## config.mk

```make
export PLATFORM = ihp-sg13g2
export DESIGN_NAME = intr_ctrl
export DESIGN_NICKNAME = d
export VERILOG_FILES = /design/src/rtl/intr_ctrl.sv
export SDC_FILE = /design/constraint.sdc
export NUM_CORES = 1
export LEC_CHECK = 0
export BUFFER_PORTS_ARGS = -buffer_cell sg13g2_buf_4
export CAP_MARGIN = 10
export CORE_UTILIZATION = 48
export DETAILED_ROUTE_END_ITERATION = 6
export HOLD_SLACK_MARGIN = 0.03
export PLACE_DENSITY_LB_ADDON = 0.3
export SYNTH_ARGS = -nofsm -noshare
export SYNTH_HDL_FRONTEND = slang
export SYNTH_SLANG_ARGS = --single-unit
export TNS_END_PERCENT = 100
```

## constraint.sdc

```tcl
create_clock -name clk -period 1.3 [get_ports clk]
set_input_delay 0.065 -clock clk [delete_from_list [all_inputs] [get_ports clk]]
set_output_delay 0.065 -clock clk [all_outputs]
set_load 0.02 [all_outputs]
```

## src/rtl/intr_ctrl.sv

```systemverilog
// Priority interrupt controller: edge-latched sources, mask, req/ack/EOI handshake.
// Define INTR_CTRL_RR_EN for round-robin selection instead of fixed priority.
module intr_ctrl #(
   parameter int N_SRC = 8
) (
   input  logic             clk,
   input  logic             reset,
   input  logic [N_SRC-1:0] irq,
   input  logic             int_ack,
   input  logic             cs,
   input  logic             wr,
   input  logic             rd,
   input  logic [1:0]       addr,
   input  logic [31:0]      din,
   output logic             intr,
   output logic             busy,
   output logic [31:0]      dout
);

   typedef enum logic [1:0] {IDLE, REQ, SERVICE} state_t;

   state_t           state, state_nxt;
   logic [N_SRC-1:0] pending, pending_nxt;
   logic [N_SRC-1:0] irq_prev;
   logic [N_SRC-1:0] mask;
   logic [N_SRC-1:0] eligible;
   logic [N_SRC-1:0] edges;
   logic [N_SRC-1:0] one_hot;
   logic [4:0]       active_id;
   logic             spurious;
   logic [4:0]       sel;
   logic             any_elig;
   logic             ack_take;
   logic             intr_nxt;
   logic             w_pend, w_mask, w_eoi;
   logic             unused_din;

   assign unused_din = ^din;

   assign edges    = irq & ~irq_prev;
   assign eligible = pending & mask;
   assign any_elig = |eligible;

   assign w_pend = cs && wr && (addr == 2'd0);
   assign w_mask = cs && wr && (addr == 2'd1);
   assign w_eoi  = cs && wr && (addr == 2'd3);

   assign busy = (state == SERVICE);

`ifdef INTR_CTRL_RR_EN
   logic [4:0] last_id;

   // Scan upward starting just past the last serviced id, wrapping.
   always_comb begin
      logic             found;
      int               idx;
      logic [N_SRC-1:0] rot;
      found = 1'b0;
      sel   = '0;
      idx   = 0;
      rot   = '0;
      for (int k = 0; k < N_SRC; k++) begin
         idx = (int'(last_id) + 1 + k) % N_SRC;
         rot = eligible >> idx;
         if (!found && rot[0]) begin
            found = 1'b1;
            sel   = 5'(idx);
         end
      end
   end

   always_ff @(posedge clk or negedge reset) begin
      if (!reset) begin
         last_id <= '0;
      end else if (ack_take && any_elig) begin
         last_id <= sel;
      end
   end
`else
   always_comb begin
      sel = '0;
      for (int k = N_SRC - 1; k >= 0; k--) begin
         if (eligible[k]) sel = 5'(k);
      end
   end
`endif

   always_comb begin
      state_nxt = state;
      ack_take  = 1'b0;
      unique case (state)
         IDLE:    if (any_elig) state_nxt = REQ;
         REQ: begin
            if (int_ack) begin
               state_nxt = SERVICE;
               ack_take  = 1'b1;
            end
         end
         SERVICE: if (w_eoi) state_nxt = IDLE;
         default: state_nxt = IDLE;
      endcase
      intr_nxt = (state_nxt == REQ);
   end

   // Clears first, then new edges so a simultaneous set wins.
   always_comb begin
      one_hot     = '0;
      one_hot[0]  = 1'b1;
      pending_nxt = pending;
      if (w_pend) pending_nxt = pending_nxt & ~din[N_SRC-1:0];
      if (ack_take && any_elig) pending_nxt = pending_nxt & ~(one_hot << sel);
      pending_nxt = pending_nxt | edges;
   end

   always_ff @(posedge clk or negedge reset) begin
      if (!reset) begin
         state     <= IDLE;
         intr      <= 1'b0;
         pending   <= '0;
         irq_prev  <= '0;
         mask      <= '1;
         active_id <= '0;
         spurious  <= 1'b0;
      end else begin
         state    <= state_nxt;
         intr     <= intr_nxt;
         pending  <= pending_nxt;
         irq_prev <= irq;
         if (w_mask) mask <= din[N_SRC-1:0];
         if (ack_take) begin
            active_id <= any_elig ? sel : 5'h1F;
            spurious  <= !any_elig;
         end
      end
   end

   always_comb begin
      dout = '0;
      if (reset && cs && rd) begin
         case (addr)
            2'd0:    dout = 32'(pending);
            2'd1:    dout = 32'(mask);
            2'd2:    dout = spurious ? 32'hFFFF_FFFF : 32'(active_id);
            default: dout = '0;
         endcase
      end
   end

endmodule

```

## ihp-sg13g2_excerpts/config.mk

```make
# Excerpt of ihp-sg13g2/config.mk
# The design's config.mk overrides what is set with ?=.
export DONT_USE_CELLS += \
sg13g2_lgcp_1 \
sg13g2_sighold \
sg13g2_slgcp_1 \
sg13g2_dfrbp_2
export IO_PLACER_V ?= Metal2
export IO_PLACER_H ?= Metal3
export MIN_ROUTING_LAYER    ?= Metal2
export MAX_ROUTING_LAYER    ?= Metal5
```

## ihp-sg13g2_excerpts/tech.lef

```lef
# Excerpt of ihp-sg13g2/lef/sg13g2_tech.lef
LAYER Metal2
  TYPE ROUTING ;
  DIRECTION VERTICAL ;
  PITCH 0.48 ;
  WIDTH 0.20 ;
END Metal2
LAYER Metal3
  TYPE ROUTING ;
  DIRECTION HORIZONTAL ;
  PITCH 0.42 ;
  WIDTH 0.20 ;
END Metal3
LAYER Metal4
  TYPE ROUTING ;
  DIRECTION VERTICAL ;
  PITCH 0.48 ;
  WIDTH 0.20 ;
END Metal4
LAYER Metal5
  TYPE ROUTING ;
  DIRECTION HORIZONTAL ;
  PITCH 0.42 ;
  WIDTH 0.20 ;
END Metal5
# Excerpt of ihp-sg13g2/lef/sg13g2_stdcell.lef
SITE CoreSite
  CLASS CORE ;
  SIZE 0.48 BY 3.78 ;
END CoreSite
```

## ihp-sg13g2_excerpts/setRC.tcl

```tcl
# Excerpt of ihp-sg13g2/setRC.tcl
# Resistance in kohm and capacitance in pF, per um of wire. Final timing uses extracted values instead.
set_layer_rc -layer Metal2 -resistance 2.53519E-03 -capacitance 1.69121E-04
set_layer_rc -layer Metal3 -resistance 1.54329E-03 -capacitance 1.82832E-04
set_layer_rc -layer Metal4 -resistance 6.31424E-04 -capacitance 1.66454E-04
set_layer_rc -layer Metal5 -resistance 6.84051E-04 -capacitance 8.57431E-05
set_wire_rc -signal -resistance 2.07259E-03 -capacitance 1.73072E-04
set_wire_rc -clock -resistance 2.48603E-03 -capacitance 1.44812E-04
```

## ihp-sg13g2_excerpts/cells.lib

```liberty
/* Parts of the Liberty data used for synthesis and timing (excerpt, values as in the source). It
   holds, for a selection of cell families, the type with the most instances after synthesis. Some
   cells of the worst setup path after synthesis are included. Delay tables are given for some arcs
   of that path. Further tables are examples, with their first few index points only. Other cells,
   attributes and tables are omitted. */
/* ihp-sg13g2/lib/sg13g2_stdcell_typ_1p20V_25C.lib */
library (sg13g2_stdcell_typ_1p20V_25C) {
  delay_model : table_lookup;
  capacitive_load_unit (1,pf);
  leakage_power_unit : "1pW";
  time_unit : "1ns";
  voltage_unit : "1V";
  nom_temperature : 25;
  nom_voltage : 1.2;
  operating_conditions (sg13g2_stdcell_typ_1p20V_25C) {
    process : 1;
    temperature : 25;
    voltage : 1.2;
  }
  lu_table_template (TIMING_DELAY_7x7ds1) {
    variable_1 : input_net_transition;
    variable_2 : total_output_net_capacitance;
  }
  power_lut_template (passive_POWER_7x1ds1) {
    variable_1 : input_transition_time;
  }
  cell (sg13g2_buf_1) {
    area : 7.2576;
    cell_leakage_power : 110.317;
    pin (X) {
      direction : "output";
      function : "A";
      timing () {
        related_pin : "A";
        timing_sense : positive_unate;
        timing_type : combinational;
        cell_fall (TIMING_DELAY_7x7ds1) {
          index_1 ("0.0186, 0.0966, 0.174, 0.3294, 0.6408, 1.263, 2.5074");
          index_2 ("0.001, 0.0234, 0.039, 0.0648, 0.108, 0.18, 0.3");
          values ( \
            "0.0526983, 0.107891, 0.142774, 0.200168, 0.296146, 0.455843, 0.722237", \
            "0.0854813, 0.142136, 0.177085, 0.234525, 0.330515, 0.491617, 0.756459", \
            "0.105421, 0.163464, 0.198522, 0.256115, 0.352066, 0.511884, 0.778005", \
            "0.132725, 0.194589, 0.229552, 0.287209, 0.383192, 0.54323, 0.809102", \
            "0.16867, 0.237272, 0.27227, 0.32979, 0.425438, 0.585066, 0.851331", \
            "0.212305, 0.292907, 0.329177, 0.387075, 0.482603, 0.641712, 0.908017", \
            "0.262584, 0.362418, 0.402889, 0.463657, 0.559591, 0.719389, 0.985341" \
          );
        }
      }
    }
    pin (A) {
      direction : "input";
      capacitance : 0.00226339;
    }
  }
  cell (sg13g2_dfrbpq_1) {
    area : 48.9888;
    cell_leakage_power : 510.516;
    pin (Q) {
      direction : "output";
      function : "IQ";
    }
    pin (CLK) {
      direction : "input";
      capacitance : 0.00276968;
      internal_power () {
        rise_power (passive_POWER_7x1ds1) {
          index_1 ("0.0186, 0.0966, 0.174");
          values ( \
            "0.0110468, 0.0106605, 0.0106869" \
          );
        }
      }
    }
    pin (D) {
      direction : "input";
      capacitance : 0.00141962;
    }
    pin (RESET_B) {
      direction : "input";
      capacitance : 0.00508666;
    }
    ff (IQ,IQN) {
      clear : "RESET_B'";
      clocked_on : "CLK";
      next_state : "D";
    }
  }
  cell (sg13g2_nand3b_1) {
    area : 12.7008;
    pin (Y) {
      direction : "output";
      function : "!(!A_N*B*C)";
      timing () {
        related_pin : "A_N";
        timing_sense : positive_unate;
        timing_type : combinational;
        cell_fall (TIMING_DELAY_7x7ds1) {
          index_1 ("0.0186, 0.0966, 0.174, 0.3294, 0.6408, 1.263, 2.5074");
          index_2 ("0.001, 0.0234, 0.039, 0.0648, 0.108, 0.18, 0.3");
          values ( \
            "0.0761481, 0.214057, 0.307378, 0.461502, 0.71923, 1.14883, 1.86472", \
            "0.107709, 0.245637, 0.339225, 0.493611, 0.751407, 1.18122, 1.89755", \
            "0.127132, 0.265134, 0.35891, 0.513288, 0.772956, 1.2013, 1.91731", \
            "0.155041, 0.292877, 0.386609, 0.541097, 0.799201, 1.22905, 1.94541", \
            "0.192686, 0.330485, 0.424028, 0.578499, 0.836764, 1.26663, 1.98261", \
            "0.239366, 0.381156, 0.473999, 0.627672, 0.88559, 1.31557, 2.03175", \
            "0.293573, 0.447047, 0.540555, 0.693723, 0.950757, 1.38022, 2.09688" \
          );
        }
      }
    }
    pin (A_N) {
      direction : "input";
      capacitance : 0.00222256;
    }
    pin (B) {
      direction : "input";
      capacitance : 0.00297309;
    }
    pin (C) {
      direction : "input";
      capacitance : 0.00298984;
    }
  }
  cell (sg13g2_nor2_1) {
    area : 7.2576;
    pin (Y) {
      direction : "output";
      function : "!(A+B)";
      timing () {
        related_pin : "B";
        timing_sense : negative_unate;
        timing_type : combinational;
        cell_rise (TIMING_DELAY_7x7ds1) {
          index_1 ("0.0186, 0.0966, 0.174, 0.3294, 0.6408, 1.263, 2.5074");
          index_2 ("0.001, 0.0234, 0.039, 0.0648, 0.108, 0.18, 0.3");
          values ( \
            "0.0354437, 0.167884, 0.257977, 0.406183, 0.654438, 1.06774, 1.75696", \
            "0.0583183, 0.203188, 0.293381, 0.442158, 0.690831, 1.10461, 1.79402", \
            "0.0706742, 0.236449, 0.327929, 0.476635, 0.725244, 1.14, 1.82824", \
            "0.0875366, 0.294866, 0.395804, 0.54924, 0.798443, 1.21217, 1.90141", \
            "0.110238, 0.382659, 0.507416, 0.682432, 0.944948, 1.36212, 2.05097", \
            "0.139966, 0.503209, 0.664244, 0.885028, 1.19355, 1.64636, 2.34522", \
            "0.178398, 0.659607, 0.878351, 1.16965, 1.5666, 2.11326, 2.89652" \
          );
        }
      }
    }
    pin (A) {
      direction : "input";
      capacitance : 0.00304068;
    }
    pin (B) {
      direction : "input";
      capacitance : 0.00291906;
    }
  }
  cell (sg13g2_o21ai_1) {
    area : 9.072;
    cell_leakage_power : 126.64;
    pin (Y) {
      direction : "output";
      function : "!((A1+A2)*B1)";
    }
    pin (A1) {
      direction : "input";
      capacitance : 0.00337155;
    }
    pin (A2) {
      direction : "input";
      capacitance : 0.0033406;
    }
    pin (B1) {
      direction : "input";
      capacitance : 0.00320963;
    }
  }
}
```

# After elaboration in Yosys (flattened, before gate mapping)
# Index checks and enable logic that the tools add are counted.
[totals] ff_bits=33 latch_bits=0 mem_bits_rw=0 mem_bits_ro=0 input_bits=48 wordCells=53 n_memories=0
[op_classes] n_addsub=0 multipliers=0 div=0 n_lt_le_gt_ge=0 n_eq_ne=6 shift=1 muxes=20 n_bitwise=8 n_reduce_logical=11
[ops] operator="$pmux 32 s3" count=1
[ops] operator="$mux 32" count=2
[ops] operator="$mux 5" count=7
[ops] operator="$and 8x8->8" count=4
[ops] operator="$not 8->8" count=3
[ops] operator="$mux 8" count=2
[ops] operator="$or 8x8->8" count=1
[ops] operator="$reduce_or 8->1" count=1
[ops] operator="$shl 1x5->8 const A" count=1
[ops] operator="$logic_and 1x1->1" count=7
[ops] operator="$eq 2x1->1 const B" count=3
[ops] operator="$eq 2x2->1 const B" count=3
[ops] operator="$mux 2" count=3
[ops] operator="$mux 3" count=2
[ops] operator="$pmux 2 s3" count=1
[ops] operator="$logic_not 2->1" count=2
[ops] operator="$mux 1" count=2
[ops] operator="$logic_not 1->1" count=1

# Depth between registers and ports, before layout
[depth] depth_word=14 depth_mapped=6 depth_no_buf=5

# Least setup slack after synthesis
# OpenSTA, ideal clock, no wires.
[synth_path] path_type="input port to output port" startpoint="in addr[0]" endpoint="out dout[10]" arrival_time_ns=1.235 required_ns=1.235 setup_slack_ns=0.000 stages=5 path_buffers=3 cell_sequence="buf_4 buf_1 nand3b_1 nor2_1 buf_1"
[synth_between] elab_chain_cells=3 elab_cells_between_ends=5 cone_classes="eq/ne (2); mux (2); reduce/logical (1)"
[synth_lines] element="from (decl)" line="13" source="input logic [1:0] addr,"
[synth_lines] element="$eq 2x2->1 (tied with other cells)" line="140" source="case (addr)"
[synth_lines] element="$pmux 32 s3 *" line="140"
[synth_lines] element="$mux 32 *" line="139" source="if (reset && cs && rd) begin"
[synth_lines] element="to (decl)" line="17" source="output logic [31:0] dout"
# Every way passes the cells marked *; elsewhere a longest branch is shown, timed or not.

# The excerpt's cells in the synthesized netlist
[synth_cells_by_type] cell="dfrbpq_1" count=30 total_area_um2=1469.7
[synth_cells_by_type] cell="buf_1" count=26 total_area_um2=188.7
[synth_cells_by_type] cell="o21ai_1" count=24 total_area_um2=217.7
[synth_cells_by_type] cell="nor2_1" count=11 total_area_um2=79.8
[synth_cells_by_type] cell="nand3b_1" count=3 total_area_um2=38.1
[synth_cells_by_type] cell="other types (20)" count=108 total_area_um2=1010.5
[synth_cells_by_type] cell="all cells" count=202 total_area_um2=3004.5

# Slew, load and delay along the worst setup path after synthesis
# OpenSTA, ideal clock, no wires.
[synth_path_start] path_type="input port to output port" port_arrival_ns=0.0650
[synth_path_arcs] cell="buf_4" pins="A to X" edge_in_out="fall to fall" input_transition_ns=0.0000 load_pF=0.0353 arc_delay_ns=0.0772 out_arrival_ns=0.1422
[synth_path_arcs] cell="buf_1" pins="A to X" edge_in_out="fall to fall" input_transition_ns=0.0408 load_pF=0.0276 arc_delay_ns=0.1270 out_arrival_ns=0.2693
[synth_path_arcs] cell="nand3b_1" pins="A_N to Y" edge_in_out="fall to fall" input_transition_ns=0.0925 load_pF=0.0180 arc_delay_ns=0.2110 out_arrival_ns=0.4803
[synth_path_arcs] cell="nor2_1" pins="B to Y" edge_in_out="fall to rise" input_transition_ns=0.1742 load_pF=0.0727 arc_delay_ns=0.5224 out_arrival_ns=1.0027
[synth_path_arcs] cell="buf_1" pins="A to X" edge_in_out="rise to rise" input_transition_ns=0.6046 load_pF=0.0200 arc_delay_ns=0.2321 out_arrival_ns=1.2348
[synth_capture] arrival_time_ns=1.2348 required_ns=1.2350 setup_slack_ns=0.0002

==> metrics <==
Startpoint Class=register; slowest CP cell=dfrbpq_2; first-pass GRT wire length=9690 um; dpl ws=143 ps; Netlist cell types=25; DR vias/cell=5.41; Hold Path Class=in -> reg; TritonCTS Sinks=30; element type at the critical path end=output port; largest family of logic cells by synthesized area=simple AND/OR/NAND/NOR gates; Max Fclk=0.835 GHz; max-capacitance violation count=0; fill cell count=295; initial core utilization=50.5%; leading area contributor after synthesis=dfrbpq_1; antenna viol nets, final=0; CP delay by family, top=buffers and inverters; core area=5950 um2; CP Class=reg -> out; Post-Syn Instances=202; Fin Hold WS=71.9 ps; WP data required=1240 ps; utilization after layout=70.3%; 1st-iter DRT viols=89; Final Wtd Congestion=0.477; clk_skew=5.64 ps; maximum VDD drop=5770 uV; Pleak=146 nW; simple-gate share of the synthesized area=24.3%; post-synth top area share=48.9%; Site Rows=20; Nets=324; Final period util=92.1%; DR DRC count=0; Die Area=13000 um2; min cycle time layout=1200 ps; syn_nets=250; synth-to-layout area growth=39.3%; Seq/Total Area, Yosys=48.9%; CTS Buf Count=9; post-synthesis mux area share=3.08%; remaining global-route overflow=0; CP arrival=1130 ps; crit-path cells=nand3b_1 -> nor2_2 -> buf_8 -> buf_2 -> buf_4 -> buf_4; final setup violation count=0; Chip Height=114 um; CTS tree=built; # Taps=0; Detailed Place HPWL=4790 um; Avg WL per Cell=22.6 um; WL Metal3=2940 um; xor/xnor share of the synthesized area=0%; Worst Setup Slack, final=102 ps; Compound-Gate Fraction of Synth Area=13.6%; Avg Cell Area, Syn=14.9 um2; Clk Latency, worst-skew pair=220 ps; max-fanout violation count=0; Yosys reg bits=30; Syn. warnings=1; Metal4 routed WL=80 um; mapped cell area=3000 um2; PwrDens=603 nW/um2; Final Max Slew Viols=0; max incr delay on CP=210 ps; initial antenna violation count=0; Root Buffer Master=buf_4; ranking of synthesized cells by area=dfrbpq_1 (49%), o21ai_1 (7.2%), buf_1 (6.3%); fin cells=276; GRT Util Overall=6.95%; Clock Pin Slew Worst Setup and Hold Paths=40 ps; most frequent CP cell=buf_4; measured slew at the worst slew-check pin=332 ps; # diodes=0; Clock Path Buffers=2; Metal2 WL=3230 um; Die X=114 um; crit-path max FO=8; Final Hold Vio Count=0; largest net degree at the start of global routing=9; Vias=1492; outcome=completed; # port buffers=57; share of cells above drive strength 1=28.3%; vias in the first global route=1535; relative slew slack=86.7%; Routed WL=6250 um; num ports=82; Worst Path Buf+Inv=4; cell count after placement=246; # H-tree levels=3; drt pass-1 iters=4
[synth_stat cells, drive strengths merged]
master / number
a21o: 1
a221oi: 2
nand4: 2
nor2b: 14
nand3: 5
nand2b: 15
nand2: 22
a22oi: 3
nor4: 1
buf: 29
nor3: 7
mux2: 5
dfrbpq: 30
a21oi: 13
nor2: 11
nand3b: 3
o21ai: 24
and2: 1
inv: 14
[what timing repair did]
item | CTS | global route
gates resized for setup | 2 | 2
hold endpoints to repair | 23 | 1
setup buffers | 0 | 2
endpoints found under the setup margin | 8 | 8
hold buffers | 16 | 1
pin swaps | 0 | 2
[where the power goes]
group          internal (mW)  switching (mW)
clock network          0.257           0.214
logic                  0.276           0.254
registers               1.44          0.0817
[worst paths after layout]
| check | from | cells after the start | slack [ps] | end |
|---|---|---|---|---|
| max in group asynchronous | reset | 3 | 720 | pending[0] |
| min | int_ack | 4 | 70 | intr |
| max | active_id[3] | 6 | 100 | dout[19] |
| min reg2reg | state[1] | 1 | 270 | intr |
| max reg2reg | pending[3] | 5 | 220 | intr |
| min in group asynchronous | reset | 2 | 280 | irq_prev[3] |
[logic make-up after synthesis]
family | count (synthesis)
flip-flops | 30
multiplexers | 5
AND/OR/NAND/NOR | 81
buffers and inverters | 43
AO/OA/AOI/OAI | 43
[through the flow]
| stage | cell area (um2) | TNS (ps) | total power [mW] |
|---|---|---|---|
| after floorplan | 3000 | 0 | 1.86 |
| after global placement | 3740 | 0 | 2.02 |
| after detailed placement | 3740 | 0 | 2.03 |
| after CTS | 4150 | 0 | 2.53 |
| after global routing | 4190 | -56.9 | 2.64 |
| final | 4190 | 0 | 2.52 |
[per-layer routing]
metal	part of all wire, %	up-vias	track usage, %
Metal1	-	820	-
Metal2	52	655	17.6
Metal3	47	17	11.0
Metal4	1.3	0	0
Metal5	0	-	0
[cell type report]
| class | count | area, um2 | share of cell area (%) |
|---|---|---|---|
| flip-flops and latches | 30 | 1470 | 35.2 |
| clock inverters | 2 | 10.9 | 0.260 |
| clock buffers | 9 | 131 | 3.12 |
| repair buffers | 92 | 1260 | 30.1 |
| multi-input cells | 129 | 1240 | 29.5 |
| inverters | 14 | 76.2 | 1.82 |
[worst register-to-register path, stage delays in order, from the launching register on]
cell and delay (ps):
dfrbpq_1 210, nor2b_2 120, nor4_2 190, nand4_1 250
o21ai_1 140, nor2_1 60
[cell usage in the layout, fill, tap and decap left out, types with 2 or more instances in the layout]
cell            n
nand4_1         2
nor3_1          5
inv_1          16
nor3_2          2
o21ai_1        24
mux2_1          4
nand3b_1        3
a221oi_1        2
buf_1          15
a21oi_1        13
nor2_1         10
nand2_1        22
dlygate4sd3_1  17
nor2b_2         2
nor2b_1        12
a22oi_1         3
buf_4          67
nand3_1         5
nand2b_1       14
dfrbpq_1       29
[flip-flops by register name (all words and copies together), names as in the netlist]
register	count
active_id	4
irq_prev	8
state	1
pending	8
mask	8
intr	1
(Power assumes the default switching activity.)
